===== src/rtl/sys_defs.sv =====
// Shared load-path definitions: load buffer packet, load FSM states and
// RV32 load funct3 encodings.
package sys_defs;

  localparam int XLEN        = 32;
  localparam int ROB_TAG_LEN = 5;

  localparam logic [2:0] LB  = 3'b000;
  localparam logic [2:0] LH  = 3'b001;
  localparam logic [2:0] LW  = 3'b010;
  localparam logic [2:0] LBU = 3'b100;
  localparam logic [2:0] LHU = 3'b101;

  typedef struct packed {
    logic                   valid;
    logic [XLEN-1:0]        address;
    logic [ROB_TAG_LEN-1:0] rd_tag;
    logic [2:0]             mem_size;
  } LB_PACKET;

  typedef enum logic [1:0] {
    IDLE = 2'd0,
    REQ  = 2'd1,
    WAIT = 2'd2,
    DONE = 2'd3
  } LOAD_STATE;

endpackage


===== src/rtl/load_exec_unit_align.sv =====
// Combinational extraction of a byte/halfword/word from a 64-bit memory
// doubleword, with sign or zero extension chosen by the load funct3.
module load_align #(
  parameter int XLEN = 32
) (
  input  logic [63:0]     data,
  input  logic [2:0]      offset,
  input  logic [2:0]      mem_size,
  output logic [XLEN-1:0] value
);
  import sys_defs::*;

  logic [63:0] shifted_s;

  // Bring the addressed byte down to bit 0, then extend per access size.
  always_comb begin
    shifted_s = data >> {offset, 3'b000};
    value     = '0;
    case (mem_size)
      LB:      value = {{(XLEN-8){shifted_s[7]}}, shifted_s[7:0]};
      LH:      value = {{(XLEN-16){shifted_s[15]}}, shifted_s[15:0]};
      LW:      value = shifted_s[XLEN-1:0];
      LBU:     value = {{(XLEN-8){1'b0}}, shifted_s[7:0]};
      LHU:     value = {{(XLEN-16){1'b0}}, shifted_s[15:0]};
      default: value = '0;
    endcase
  end

endmodule


===== src/rtl/load_exec_unit.sv =====
// Single-outstanding load execution stage: request the containing doubleword,
// align/extend the result and hold it for the CDB until granted.
module load_exec_unit #(
  parameter int XLEN        = 32,
  parameter int ROB_TAG_LEN = sys_defs::ROB_TAG_LEN
) (
  input  logic                   clock,
  input  logic                   reset,
  input  sys_defs::LB_PACKET     lb_packet_in,
  output logic                   load_stall,
  output logic                   mem_req,
  output logic [XLEN-1:0]        mem_addr,
  input  logic                   mem_gnt,
  input  logic                   mem_rsp_valid,
  input  logic [63:0]            mem_rsp_data,
  output logic                   cdb_valid,
  output logic [ROB_TAG_LEN-1:0] cdb_tag,
  output logic [XLEN-1:0]        cdb_value,
  input  logic                   cdb_grant
);
  import sys_defs::*;

  LOAD_STATE              state_r, next_state_s;
  logic [XLEN-1:0]        address_r;
  logic [ROB_TAG_LEN-1:0] rd_tag_r;
  logic [2:0]             mem_size_r;
  logic [XLEN-1:0]        result_r;
  logic [XLEN-1:0]        aligned_s;
  logic                   accept_s;

  load_align #(.XLEN(XLEN)) u_align (
    .data     (mem_rsp_data),
    .offset   (address_r[2:0]),
    .mem_size (mem_size_r),
    .value    (aligned_s)
  );

  // Stall decode; a DONE result being granted frees the unit in the same cycle.
  always_comb begin
    load_stall = 1'b1;
    accept_s   = 1'b0;
    if ((state_r == IDLE) || ((state_r == DONE) && cdb_grant)) begin
      load_stall = 1'b0;
    end else begin
      load_stall = 1'b1;
    end
    accept_s = lb_packet_in.valid && !load_stall;
  end

  // Next-state logic.
  always_comb begin
    next_state_s = state_r;
    case (state_r)
      IDLE: begin
        if (accept_s) next_state_s = REQ;
        else          next_state_s = IDLE;
      end
      REQ: begin
        if (mem_gnt) next_state_s = WAIT;
        else         next_state_s = REQ;
      end
      WAIT: begin
        if (mem_rsp_valid) next_state_s = DONE;
        else               next_state_s = WAIT;
      end
      DONE: begin
        if (cdb_grant && accept_s) next_state_s = REQ;
        else if (cdb_grant)        next_state_s = IDLE;
        else                       next_state_s = DONE;
      end
      default: next_state_s = IDLE;
    endcase
  end

  // State, latched load request and registered result.
  always_ff @(posedge clock) begin
    if (reset) begin
      state_r    <= IDLE;
      address_r  <= '0;
      rd_tag_r   <= '0;
      mem_size_r <= 3'b000;
      result_r   <= '0;
    end else begin
      state_r <= next_state_s;
      if (accept_s) begin
        address_r  <= lb_packet_in.address;
        rd_tag_r   <= lb_packet_in.rd_tag;
        mem_size_r <= lb_packet_in.mem_size;
      end
      if ((state_r == WAIT) && mem_rsp_valid) begin
        result_r <= aligned_s;
      end
    end
  end

  assign mem_req   = (state_r == REQ);
  assign mem_addr  = {address_r[XLEN-1:3], 3'b000};
  assign cdb_valid = (state_r == DONE);
  assign cdb_tag   = rd_tag_r;
  assign cdb_value = result_r;

endmodule


===== config.mk =====
export PLATFORM = ihp-sg13g2
export DESIGN_NAME = load_exec_unit
export DESIGN_NICKNAME = d
export VERILOG_FILES = /design/src/rtl/sys_defs.sv /design/src/rtl/load_exec_unit_align.sv /design/src/rtl/load_exec_unit.sv
export SDC_FILE = /design/constraint.sdc
export NUM_CORES = 1
export LEC_CHECK = 0
export BUFFER_PORTS_ARGS = -buffer_cell sg13g2_buf_2
export CORE_MARGIN = 20
export CORE_UTILIZATION = 45
export DETAILED_ROUTE_END_ITERATION = 7
export PLACE_DENSITY = 0.77
export SYNTH_ARGS = -nofsm -noshare
export SYNTH_HDL_FRONTEND = slang
export SYNTH_HIERARCHICAL = 1
export SYNTH_SLANG_ARGS = --single-unit

===== constraint.sdc =====
create_clock -name clock -period 1.37 [get_ports clock]
set_clock_uncertainty 0.1 [all_clocks]
set_input_delay 0.0685 -clock clock [delete_from_list [all_inputs] [get_ports clock]]
set_output_delay 0.0685 -clock clock [all_outputs]
set_load 0.02 [all_outputs]

==> results of run 1 <==
[flip-flops by register name, indices dropped and copies added, names as in the netlist]
register	cells
cdb_value	32
mem_size_r	3
cdb_tag	5
state_r	2
address_r	32
[through the flow]
stage | power [mW] | std cells | util, % | hold slack [ps] | setup WS (ps)
after floorplan | 4.09 | 611 | - | 158 | 11.3
after global placement | 4.37 | 809 | 56.3 | 208 | -77.6
after detailed placement | 4.41 | 809 | 56.3 | 224 | -121
after CTS | 7.05 | 877 | 63.8 | 15.9 | -45.0
after global routing | 7.27 | 878 | 64.1 | 22.0 | -183
final | 7.04 | 878 | 64.1 | 28.2 | -132
[worst paths after layout]
check        slack [ps]       endpoint  depth (start not counted)
min                  30     state_r[0]                          3
min reg2reg         280   address_r[9]                          2
max                -130  cdb_value[30]                          7
max reg2reg        -130  cdb_value[30]                          7
[routing by layer]
layer	global-route usage [%]	wire length, um	up-vias
Metal2	25.8	14700	2283
Metal4	0.570	1230	2
Metal5	0	4	-
Metal1	-	-	2531
Metal3	12.9	9860	170
[report_power, final]
| group | internal (mW) | switching [mW] |
|---|---|---|
| logic | 0.804 | 0.611 |
| clock network | 1.76 | 0.753 |
| registers | 3.07 | 0.0441 |
[timing repair]
item	4_1_cts	5_1_grt
hold endpoints to repair	41	0
resized for setup	17	17
setup buffers	1	2
hold buffers	44	0
endpoints found under the setup margin	29	29
pin swaps	4	7
[cells by family (layout without fill, tap and decap cells)]
family / count (synthesis) / in the layout / synth area share [%]
and+or+nand+nor: 196 / 196 / 17.6
buffers and inverters: 90 / 357 / 12.1
AOI/OAI and AO/OA: 49 / 49 / 5.04
muxes: 125 / 125 / 29.0
DFF: 74 / 74 / 36.2
other: 2 / 77 / 0.145
[tightest hold or removal path, cell delays in order]
cell and delay, ps:
buf_2 60, mux4_1 180, nor2b_1 70
[cells in the final DEF (no fill, tap or decap), types with 2 or more instances in the layout]
cell type      instances
a21o_1                 8
a21oi_1                7
a21oi_2                2
a22oi_1               15
and2_1                11
buf_1                 50
buf_16                17
buf_2                203
buf_4                  6
buf_8                 17
dfrbpq_1              72
dfrbpq_2               2
dlygate4sd3_1         44
inv_1                 18
inv_2                  2
mux2_1                91
mux2_2                 2
mux4_1                32
nand2_1               13
nand2b_1              11
nand3_1               16
nand3b_1               2
nor2_1                11
nor2b_1              110
nor2b_2                9
nor3_1                 8
o21ai_1               16
tiehi                 74
tielo                  3
[final cells by class]
type	instances	area share [%]
Clock buffer	17	5.47
Clock inverter	6	0.238
Inverter	14	0.582
Multi-Input combinational cell	370	38.1
Sequential cell	74	26.5
Tie cell	77	4.08
Timing Repair Buffer	320	25.0
==> flow_summary_export.csv, run 1 <==
group,metric,value,unit
global_route,grt_max_degree,17,
global_route,antenna_found_initial,0,
critical_path,cp_max_fo,8,
global_route,grt_use_total,9.43,%
die,tap_cells,0,
die,die_h,189,um
final_layout,syn2layout_area_growth,36.7,%
run_status,violations,"max-fanout violations, negative setup slack",
timing,tns,-1820,ps
clocking,htree_levels,4,
place,dpl_cell_area,12000,um2
critical_path,crit_family,"simple AND/OR/NAND/NOR gates",
critical_path,crit_top_cell,"mux2_1",
clocking,cts_tree,"built",
synth,yosysWarnings,4,
synth,yosysSeqAreaShare,36.2,%
synth,synth_top_cell_area_share,36.2,%
die,core_area,21400,um2
timing,post-route-period-util,110,%
final_layout,antenna_cells,0,
timing,layout_min_cycle_time,1500,ps
synth,syn-instance-count,536,
timing,tightest_slew,254,ps
critical_path,critical_path.endpoint_type,"register",
critical_path,cp.required,1440,ps
die,io-pin-count,182,
clocking,cts_max_path_buffers,2,
detailed_routing,wirelength,25800,um
critical_path,crit_chain,"mux2_1 > a221oi_1 > or4_1 > buf_8 > nand3_1 > mux2_1 > nor2b_1",
synth,syn-cell-area,10000,um2
synth,synth-seq-cells,74,
power,p_per_area,513,nW/um2
detailed_routing,drc,0,
timing,rsz0062_at_grt,"true",
synth,avgSynthCellArea,18.7,um2
clocking,cts_buffers,17,
final_layout,drive_gt1_share,29.8,%
detailed_routing,drt_first_pass_iters,5,
die,rows,38,
detailed_routing,wl_per_cell,29.4,um
synth,yosysMostFrequentCell,"nor2b_1",
clocking,cts_sinks,74,
detailed_routing,drt_iter0_markers,398,
critical_path,crit_buf_inv,1,
worst_hold_path,min_path_type,"in -> reg",
timing,final-setup-viol-count,24,
clocking,clock_latency,290,ps
die,dieArea,35800,um2
die,die_w,189,um
power,power.leakage,594,nW
run_status,status,"finished with violations",
die,initial_core_util,46.9,%
critical_path,slowest_stage,"a221oi_1",
power,max-vdd-ir-drop,13700,uV
detailed_routing,final_antenna_net_count,0,
timing,slew_violations,0,
synth,ys_top_cells_by_count,"117 x nor2b_1, 91 x mux2_1, 74 x dfrbpq_1, 49 x buf_1, 32 x mux4_1",
worst_hold_path,hp-start,"mem_rsp_valid",
job,drv_cap,0,
final_layout,multi_input_area,5230,um2
timing,final_hold_viol_count,0,
global_route,grt_pass1_vias,5150,
place,dp_hpwl,20500,um
detailed_routing,via_per_inst,5.68,
timing,drv_fanout,1,
synth,ys_types,30,
critical_path,startpoint,"address_r[1]",
synth,synth_flop_cell,"dfrbpq_1",
synth,ys_top_cells_by_area,"dfrbpq_1 36%, mux2_1 16%, mux4_1 12%",
final_layout,finalNetCount,984,
critical_path,critPathArrivalTime,1570,ps
timing,setup_slack,-132,ps
global_route,grt_overflow,0,
synth,synth_top_cell_by_area,"dfrbpq_1",
detailed_routing,vias,4986,
critical_path,critPathKind,"reg -> reg",
critical_path,reg2reg_from,"address_r[1]",
clocking,clkSlewWorstSetupHoldPaths,30,ps
critical_path,start_kind,"register",
place,place_congestion,0.561,
place,io_buffers,178,
final_layout,design_area,13700,um2
final_layout,n_fill_cell,1055,
final_layout,seqCellArea,3630,um2
clocking,root_buffer,"buf_8",
timing,timing.fmax,666,MHz
global_route,grt_first_pass_wirelength,38100,um
critical_path,critical_path.max_stage_delay,240,ps
timing,relSlewSlack,89.9,%
Note: power is estimated with default switching activity, not from simulation.
==> run 2, diff against run 1 <==
--- a/config.mk
+++ b/config.mk
@@ -9,8 +9,7 @@
 export CORE_MARGIN = 20
 export CORE_UTILIZATION = 45
 export DETAILED_ROUTE_END_ITERATION = 7
-export PLACE_DENSITY = 0.77
+export PLACE_DENSITY = 0.79
 export SYNTH_ARGS = -nofsm -noshare
 export SYNTH_HDL_FRONTEND = slang
-export SYNTH_HIERARCHICAL = 1
 export SYNTH_SLANG_ARGS = --single-unit
==> flow_summary_export.csv, run 2 <==
group,metric,value,unit
final_layout,finalNetCount,1003,
detailed_routing,drc,0,
final_layout,final_common_cell,"buf_2",
power,power.leakage,466,nW
place,place_congestion,0.578,
final_layout,layout_common_cells,"200 x buf_2, 104 x nand2_1, 79 x a21oi_1",
synth,yosysMostFrequentCell,"nand2_1",
die,initial_core_util,47.3,%
timing,layout_min_cycle_time,1440,ps
synth,synth_top_cell_area_share,41.9,%
die,tap_cells,0,
clocking,root_buffer,"buf_4",
final_layout,final-instance-count-excl-fill,897,
final_layout,n_fill_cell,896,
power,p_sw,1.17,mW
critical_path,critPathArrivalTime,1510,ps
detailed_routing,routed.top_layer,"Metal5",
job,drv_cap,0,
place,dp.cells,814,
detailed_routing,vias,5247,
critical_path,critPathKind,"reg -> reg",
critical_path,cp.required,1450,ps
detailed_routing,wirelength,25300,um
detailed_routing,drt_first_pass_iters,5,
clocking,cts_buffers,17,
timing,drv_fanout,1,
timing,worst_hold_slack,16.0,ps
final_layout,drive_gt1_share,27.0,%
synth,yosysWarnings,1,
detailed_routing,drt_iter0_markers,398,
power,p_per_area,460,nW/um2
final_layout,syn2layout_area_growth,42.1,%
timing,setup_slack,-65.3,ps
synth,synth_top_cell_by_area,"dfrbpq_1",
die,rows,35,
detailed_routing,wl_metal2,13900,um
die,dieArea,31900,um2
clocking,cts_sinks,74,
clocking,clkSlewWorstSetupHoldPaths,30,ps
timing,slew_violations,0,
clocking,htree_levels,4,
synth,synth_flop_cell,"dfrbpq_1",
detailed_routing,dr_wl_metal3,10000,um
run_status,violations,"max-fanout violations, negative setup slack",
run_status,status,"finished with violations",
global_route,grt_max_degree,17,
timing,final-setup-viol-count,17,
die,core_area,18300,um2
timing,post-route-period-util,105,%
clocking,cts_max_path_buffers,2,
final_layout,multi_input_area,4150,um2
global_route,antenna_found_initial,0,
synth,synth-seq-cells,74,
synth,ys_types,27,
timing,tightest_slew,368,ps
critical_path,critical_path.max_stage_delay,250,ps
synth,ys_top_cells_by_area,"dfrbpq_1 42%, mux4_1 10%, nand2_1 8.7%",
synth,avgSynthCellArea,15.6,um2
power,power_frac_comb,18.7,%
die,io-pin-count,182,
detailed_routing,final_antenna_net_count,0,
timing,timing.fmax,697,MHz
synth,syn-cell-area,8650,um2
detailed_routing,wl_per_cell,28.2,um
critical_path,slowest_stage,"dfrbpq_2",
detailed_routing,via_per_inst,5.85,
global_route,grt_first_pass_wirelength,37300,um
global_route,grt_use_total,10.5,%
timing,tns,-718,ps
power,p_sw_share,20.8,%
timing,final_hold_viol_count,0,
synth,yosysSeqAreaShare,41.9,%
detailed_routing,dr_wl_metal4,1200,um
timing,relSlewSlack,85.3,%
synth,syn-instance-count,554,
global_route,grt_overflow,0,
power,sequentialPowerShare,54.9,%
final_layout,antenna_cells,0,
final_layout,final_core_utilization,67.2,%
power,max-vdd-ir-drop,7400,uV
critical_path,critical_path.endpoint_type,"register",
global_route,grt_pass1_vias,5204,
final_layout,seqCellArea,3630,um2
die,die_w,179,um
place,io_buffers,178,
critical_path,start_kind,"register",
place,dp_hpwl,19800,um
worst_hold_path,min_path_type,"in -> reg",
power,clockPowerShare,26.4,%
die,die_h,179,um
critical_path,crit_chain,"nor2b_2 > a22oi_1 > a221oi_1 > a21oi_2 > buf_8 > buf_8 > a221oi_1",
power,power.internal,4.48,mW
critical_path,cp_max_fo,8,
timing,rsz0062_at_grt,"true",
synth,ys_top_cells_by_count,"104 x nand2_1, 80 x a21oi_1, 74 x dfrbpq_1, 60 x buf_1, 33 x o21ai_1",
clocking,clock_latency,330,ps
clocking,cts_tree,"built",
## run 2: cell types whose count changed after synthesis, sizes merged, moves of 3 or more
cell | previous run | this run
and2 | 11 | 19
o21ai | 16 | 33
buf | 76 | 80
a221oi | 1 | 18
nor2 | 11 | 14
nand3 | 16 | 10
mux4 | 32 | 23
a21o | 8 | 1
inv | 14 | 28
nand2 | 14 | 104
mux2 | 93 | 20
nor2b | 119 | 15
a21oi | 9 | 81
nand2b | 11 | 5
## run 2: final cells by class
| cell class | count | area share [%] |
|---|---|---|
| clock buffer | 17 | 3.19 |
| clock inverter | 6 | 0.266 |
| tie | 77 | 4.55 |
| timing repair buffer | 325 | 27.4 |
| inverter | 28 | 1.25 |
| multi-input combinational | 370 | 33.8 |
| sequential | 74 | 29.6 |
## run 2: critical path, delay by kind of cell (launching register included)
family / cells / cell delay, ps
buffers and inverters: 2 / 180
AOI/OAI and AO/OA: 4 / 600
and+or+nand+nor: 1 / 140
DFF: 1 / 250
## run 2: final timing paths
check | startpoint | to | slack, ps | cells past startpoint
min | mem_rsp_data[43] | cdb_value[19] | 20 | 5
max | address_r[0] | cdb_value[22] | -70 | 7
max reg2reg | address_r[0] | cdb_value[22] | -70 | 7
min reg2reg | address_r[14] | address_r[14] | 200 | 2
## run 2: power groups by stage
stage | clock [mW] | sequential (mW) | combinational (mW)
final | 1.49 | 3.10 | 1.05
after global routing | 1.62 | 3.11 | 1.13
after CTS | 1.53 | 3.10 | 1.02
after detailed placement | 0 | 3.13 | 0.915
after global placement | 0 | 3.12 | 0.887
after floorplan | 0 | 3.13 | 0.564
## run 2: metrics by stage
step / area [um2] / power [mW] / setup WS, ps
CTS: 12200 / 5.64 / -22.8
floorplan: 9200 / 3.69 / 0.0911
global placement: 10900 / 4.01 / -10.2
finish: 12300 / 5.65 / -65.3
detailed placement: 10900 / 4.04 / -207
global route: 12300 / 5.86 / -111
## run 2: metal layers
layer / GRT usage, % / vias up
Metal2: 28.4 / 2418
Metal1: - / 2583
Metal5: 0 / -
Metal4: 0.358 / 13
Metal3: 14.8 / 233
## run 2: timing repair
item                                    4_1_cts  5_1_grt
setup buffers                                 9        4
gates resized for setup                      13       14
endpoints found under the hold margin        52        0
endpoints found under the setup margin       26       46
hold buffers                                 47        0
pin swaps                                     7       16
## run 2: kinds of logic after synthesis
| family | count (synthesis) | synth area share [%] |
|---|---|---|
| AO/OA/AOI/OAI | 148 | 17.1 |
| buffers and inverters | 108 | 10.1 |
| flip-flops | 74 | 41.9 |
| multiplexers | 43 | 14.3 |
| other | 2 | 0.168 |
| AND/OR/NAND/NOR | 179 | 16.4 |
==> run 3, diff against run 2 <==
--- a/config.mk
+++ b/config.mk
@@ -8,8 +8,10 @@
 export BUFFER_PORTS_ARGS = -buffer_cell sg13g2_buf_2
 export CORE_MARGIN = 20
 export CORE_UTILIZATION = 45
+export CTS_BUF_LIST = sg13g2_buf_4 sg13g2_buf_8
 export DETAILED_ROUTE_END_ITERATION = 7
-export PLACE_DENSITY = 0.79
+export MAX_ROUTING_LAYER = Metal4
+export PLACE_DENSITY = 0.75
 export SYNTH_ARGS = -nofsm -noshare
 export SYNTH_HDL_FRONTEND = slang
 export SYNTH_SLANG_ARGS = --single-unit
==> flow_summary_export.csv, run 3 (synthesis results as in run 2) <==
group,metric,value,unit
run_status,status,"finished with violations",
run_status,violations,"max-fanout violations, negative setup slack",
critical_path,reg2reg_from,"address_r[0]",
clocking,clock_latency,330,ps
power,p_sw,1.15,mW
critical_path,startpoint,"address_r[0]",
timing,final_hold_viol_count,0,
place,place_ws,-104,ps
clocking,cts_tree,"built",
final_layout,n_fill_cell,915,
final_layout,drive_gt1_share,26.0,%
timing,tns,-144,ps
critical_path,critical_path.max_stage_delay,220,ps
critical_path,cp_max_fo,8,
critical_path,cp-endpoint,"cdb_value[21]",
timing,relSlewSlack,84.0,%
detailed_routing,vias,5099,
power,max-vdd-ir-drop,7800,uV
detailed_routing,final_antenna_net_count,0,
die,die_w,179,um
timing,post-route-period-util,102,%
timing,drv_fanout,1,
die,core_area,18300,um2
critical_path,rr_worst_depth,7,
final_layout,final-instance-count-excl-fill,891,
timing,slew_violations,0,
critical_path,critPathArrivalTime,1500,ps
clocking,clkSlewWorstSetupHoldPaths,30,ps
timing,final-setup-viol-count,9,
critical_path,crit_family,"multiplexers",
timing,layout_min_cycle_time,1400,ps
power,sequentialPowerShare,55.0,%
clocking,htree_levels,4,
critical_path,slowest_stage,"mux4_1",
global_route,grt_max_degree,17,
global_route,grt_overflow,0,
detailed_routing,wl_per_cell,27.4,um
job,drv_cap,0,
power,clockPowerShare,26.4,%
critical_path,critical_path.endpoint_type,"register",
place,io_buffers,178,
die,io-pin-count,182,
critical_path,crit_cells,7,
timing,timing.fmax,713,MHz
power,p_per_area,461,nW/um2
clocking,cts_max_path_buffers,2,
timing,worst_hold_slack,21.1,ps
die,initial_core_util,47.3,%
global_route,antenna_found_initial,0,
detailed_routing,via_per_inst,5.72,
critical_path,start_kind,"register",
power,power.internal,4.48,mW
detailed_routing,drt_first_pass_iters,5,
critical_path,crit_chain,"buf_8 > mux2_1 > mux4_1 > a21o_1 > a21oi_2 > buf_2 > a221oi_1",
detailed_routing,drc,0,
place,dp_hpwl,19200,um
timing,rsz0062_at_grt,"true",
clocking,cts_buffers,17,
final_layout,final_common_cell,"buf_2",
die,die_h,179,um
timing,tightest_slew,401,ps
detailed_routing,drt_iter0_markers,349,
die,dieArea,31900,um2
worst_hold_path,min_path_type,"in -> reg",
critical_path,cp.required,1460,ps
final_layout,layout_common_cells,"195 x buf_2, 104 x nand2_1, 80 x a21oi_1",
detailed_routing,wirelength,24400,um
global_route,grt_use_total,14.0,%
power,p_sw_share,20.5,%
critical_path,r2r_slack,-30,ps
critical_path,crit_buf_inv,2,
critical_path,critPathKind,"reg -> reg",
timing,setup_slack,-31.9,ps
global_route,grt_first_pass_wirelength,36000,um
global_route,grt_pass1_vias,5098,
final_layout,finalNetCount,997,
power,power.leakage,468,nW
final_layout,syn2layout_area_growth,41.4,%
place,place_congestion,0.721,
power,total_power,5.63,mW
place,dp.cells,807,
clocking,cts_sinks,74,
critical_path,rr_endpoint,"cdb_value[21]",
clocking,root_buffer,"buf_4",
die,rows,35,
power,power_frac_comb,18.6,%
die,tap_cells,0,
final_layout,antenna_cells,0,
[run 3: worst min-delay path by stage]
| stage | from | end | slack [ps] | cells past startpoint |
|---|---|---|---|---|
| final | mem_rsp_data[28] | cdb_value[28] | 20 | 5 |
| after global routing | mem_rsp_data[27] | cdb_value[27] | 10 | 5 |
| after CTS | mem_rsp_data[28] | cdb_value[28] | 4 | 5 |
| after detailed placement | lb_packet_in[18] | address_r[10] | 140 | 3 |
| after global placement | lb_packet_in[17] | address_r[9] | 140 | 3 |
| after floorplan | lb_packet_in[8] | address_r[0] | 70 | 2 |
[run 3: final cells by class]
class	count	area, um2	area share (%)
Sequential cell	74	3630	29.7
Timing Repair Buffer	319	3320	27.1
Inverter	28	158	1.29
Tie cell	77	559	4.57
Multi-Input combinational cell	370	4140	33.8
Clock inverter	6	32.7	0.267
Clock buffer	17	392	3.20
[run 3: power groups by stage]
stage          Sequential [mW]  Clock (mW)  Combinational, mW
6_report                  3.10        1.48               1.05
5_1_grt                   3.11        1.61               1.13
4_1_cts                   3.10        1.52               1.02
3_5_place_dp              3.13           0              0.917
3_3_place_gp              3.12           0              0.898
2_1_floorplan             3.13           0              0.564
[run 3: stage by stage]
| stage | instance area (um2) | util, % |
|---|---|---|
| final | 12200 | 66.9 |
| after global placement | 10800 | 59.3 |
| after global routing | 12200 | 66.9 |
| after detailed placement | 10800 | 59.3 |
| after CTS | 12200 | 66.5 |
| after floorplan | 9200 | - |
[run 3: repair_timing]
item | 4_1_cts | 5_1_grt
endpoints found under the setup margin | 24 | 44
pin swaps | 3 | 7
setup buffers | 5 | 4
resized for setup | 7 | 8
hold endpoints to repair | 51 | 1
hold buffers | 51 | 1
cloned | 0 | 0
[run 3: worst min-delay path, delay by kind of cell]
| kind | cells | cell delay (ps) |
|---|---|---|
| AND/OR/NAND/NOR | 1 | 60 |
| buffers and inverters | 1 | 70 |
| AO/OA/AOI/OAI | 3 | 210 |
[run 3: routing by layer]
layer | track usage, % | up-vias | wire length, um
Metal1 | - | 2561 | -
Metal4 | 0.129 | 0 | 1270
Metal2 | 27.5 | 2316 | 13400
Metal3 | 14.2 | 222 | 9760
Metal5 | - | - | 0
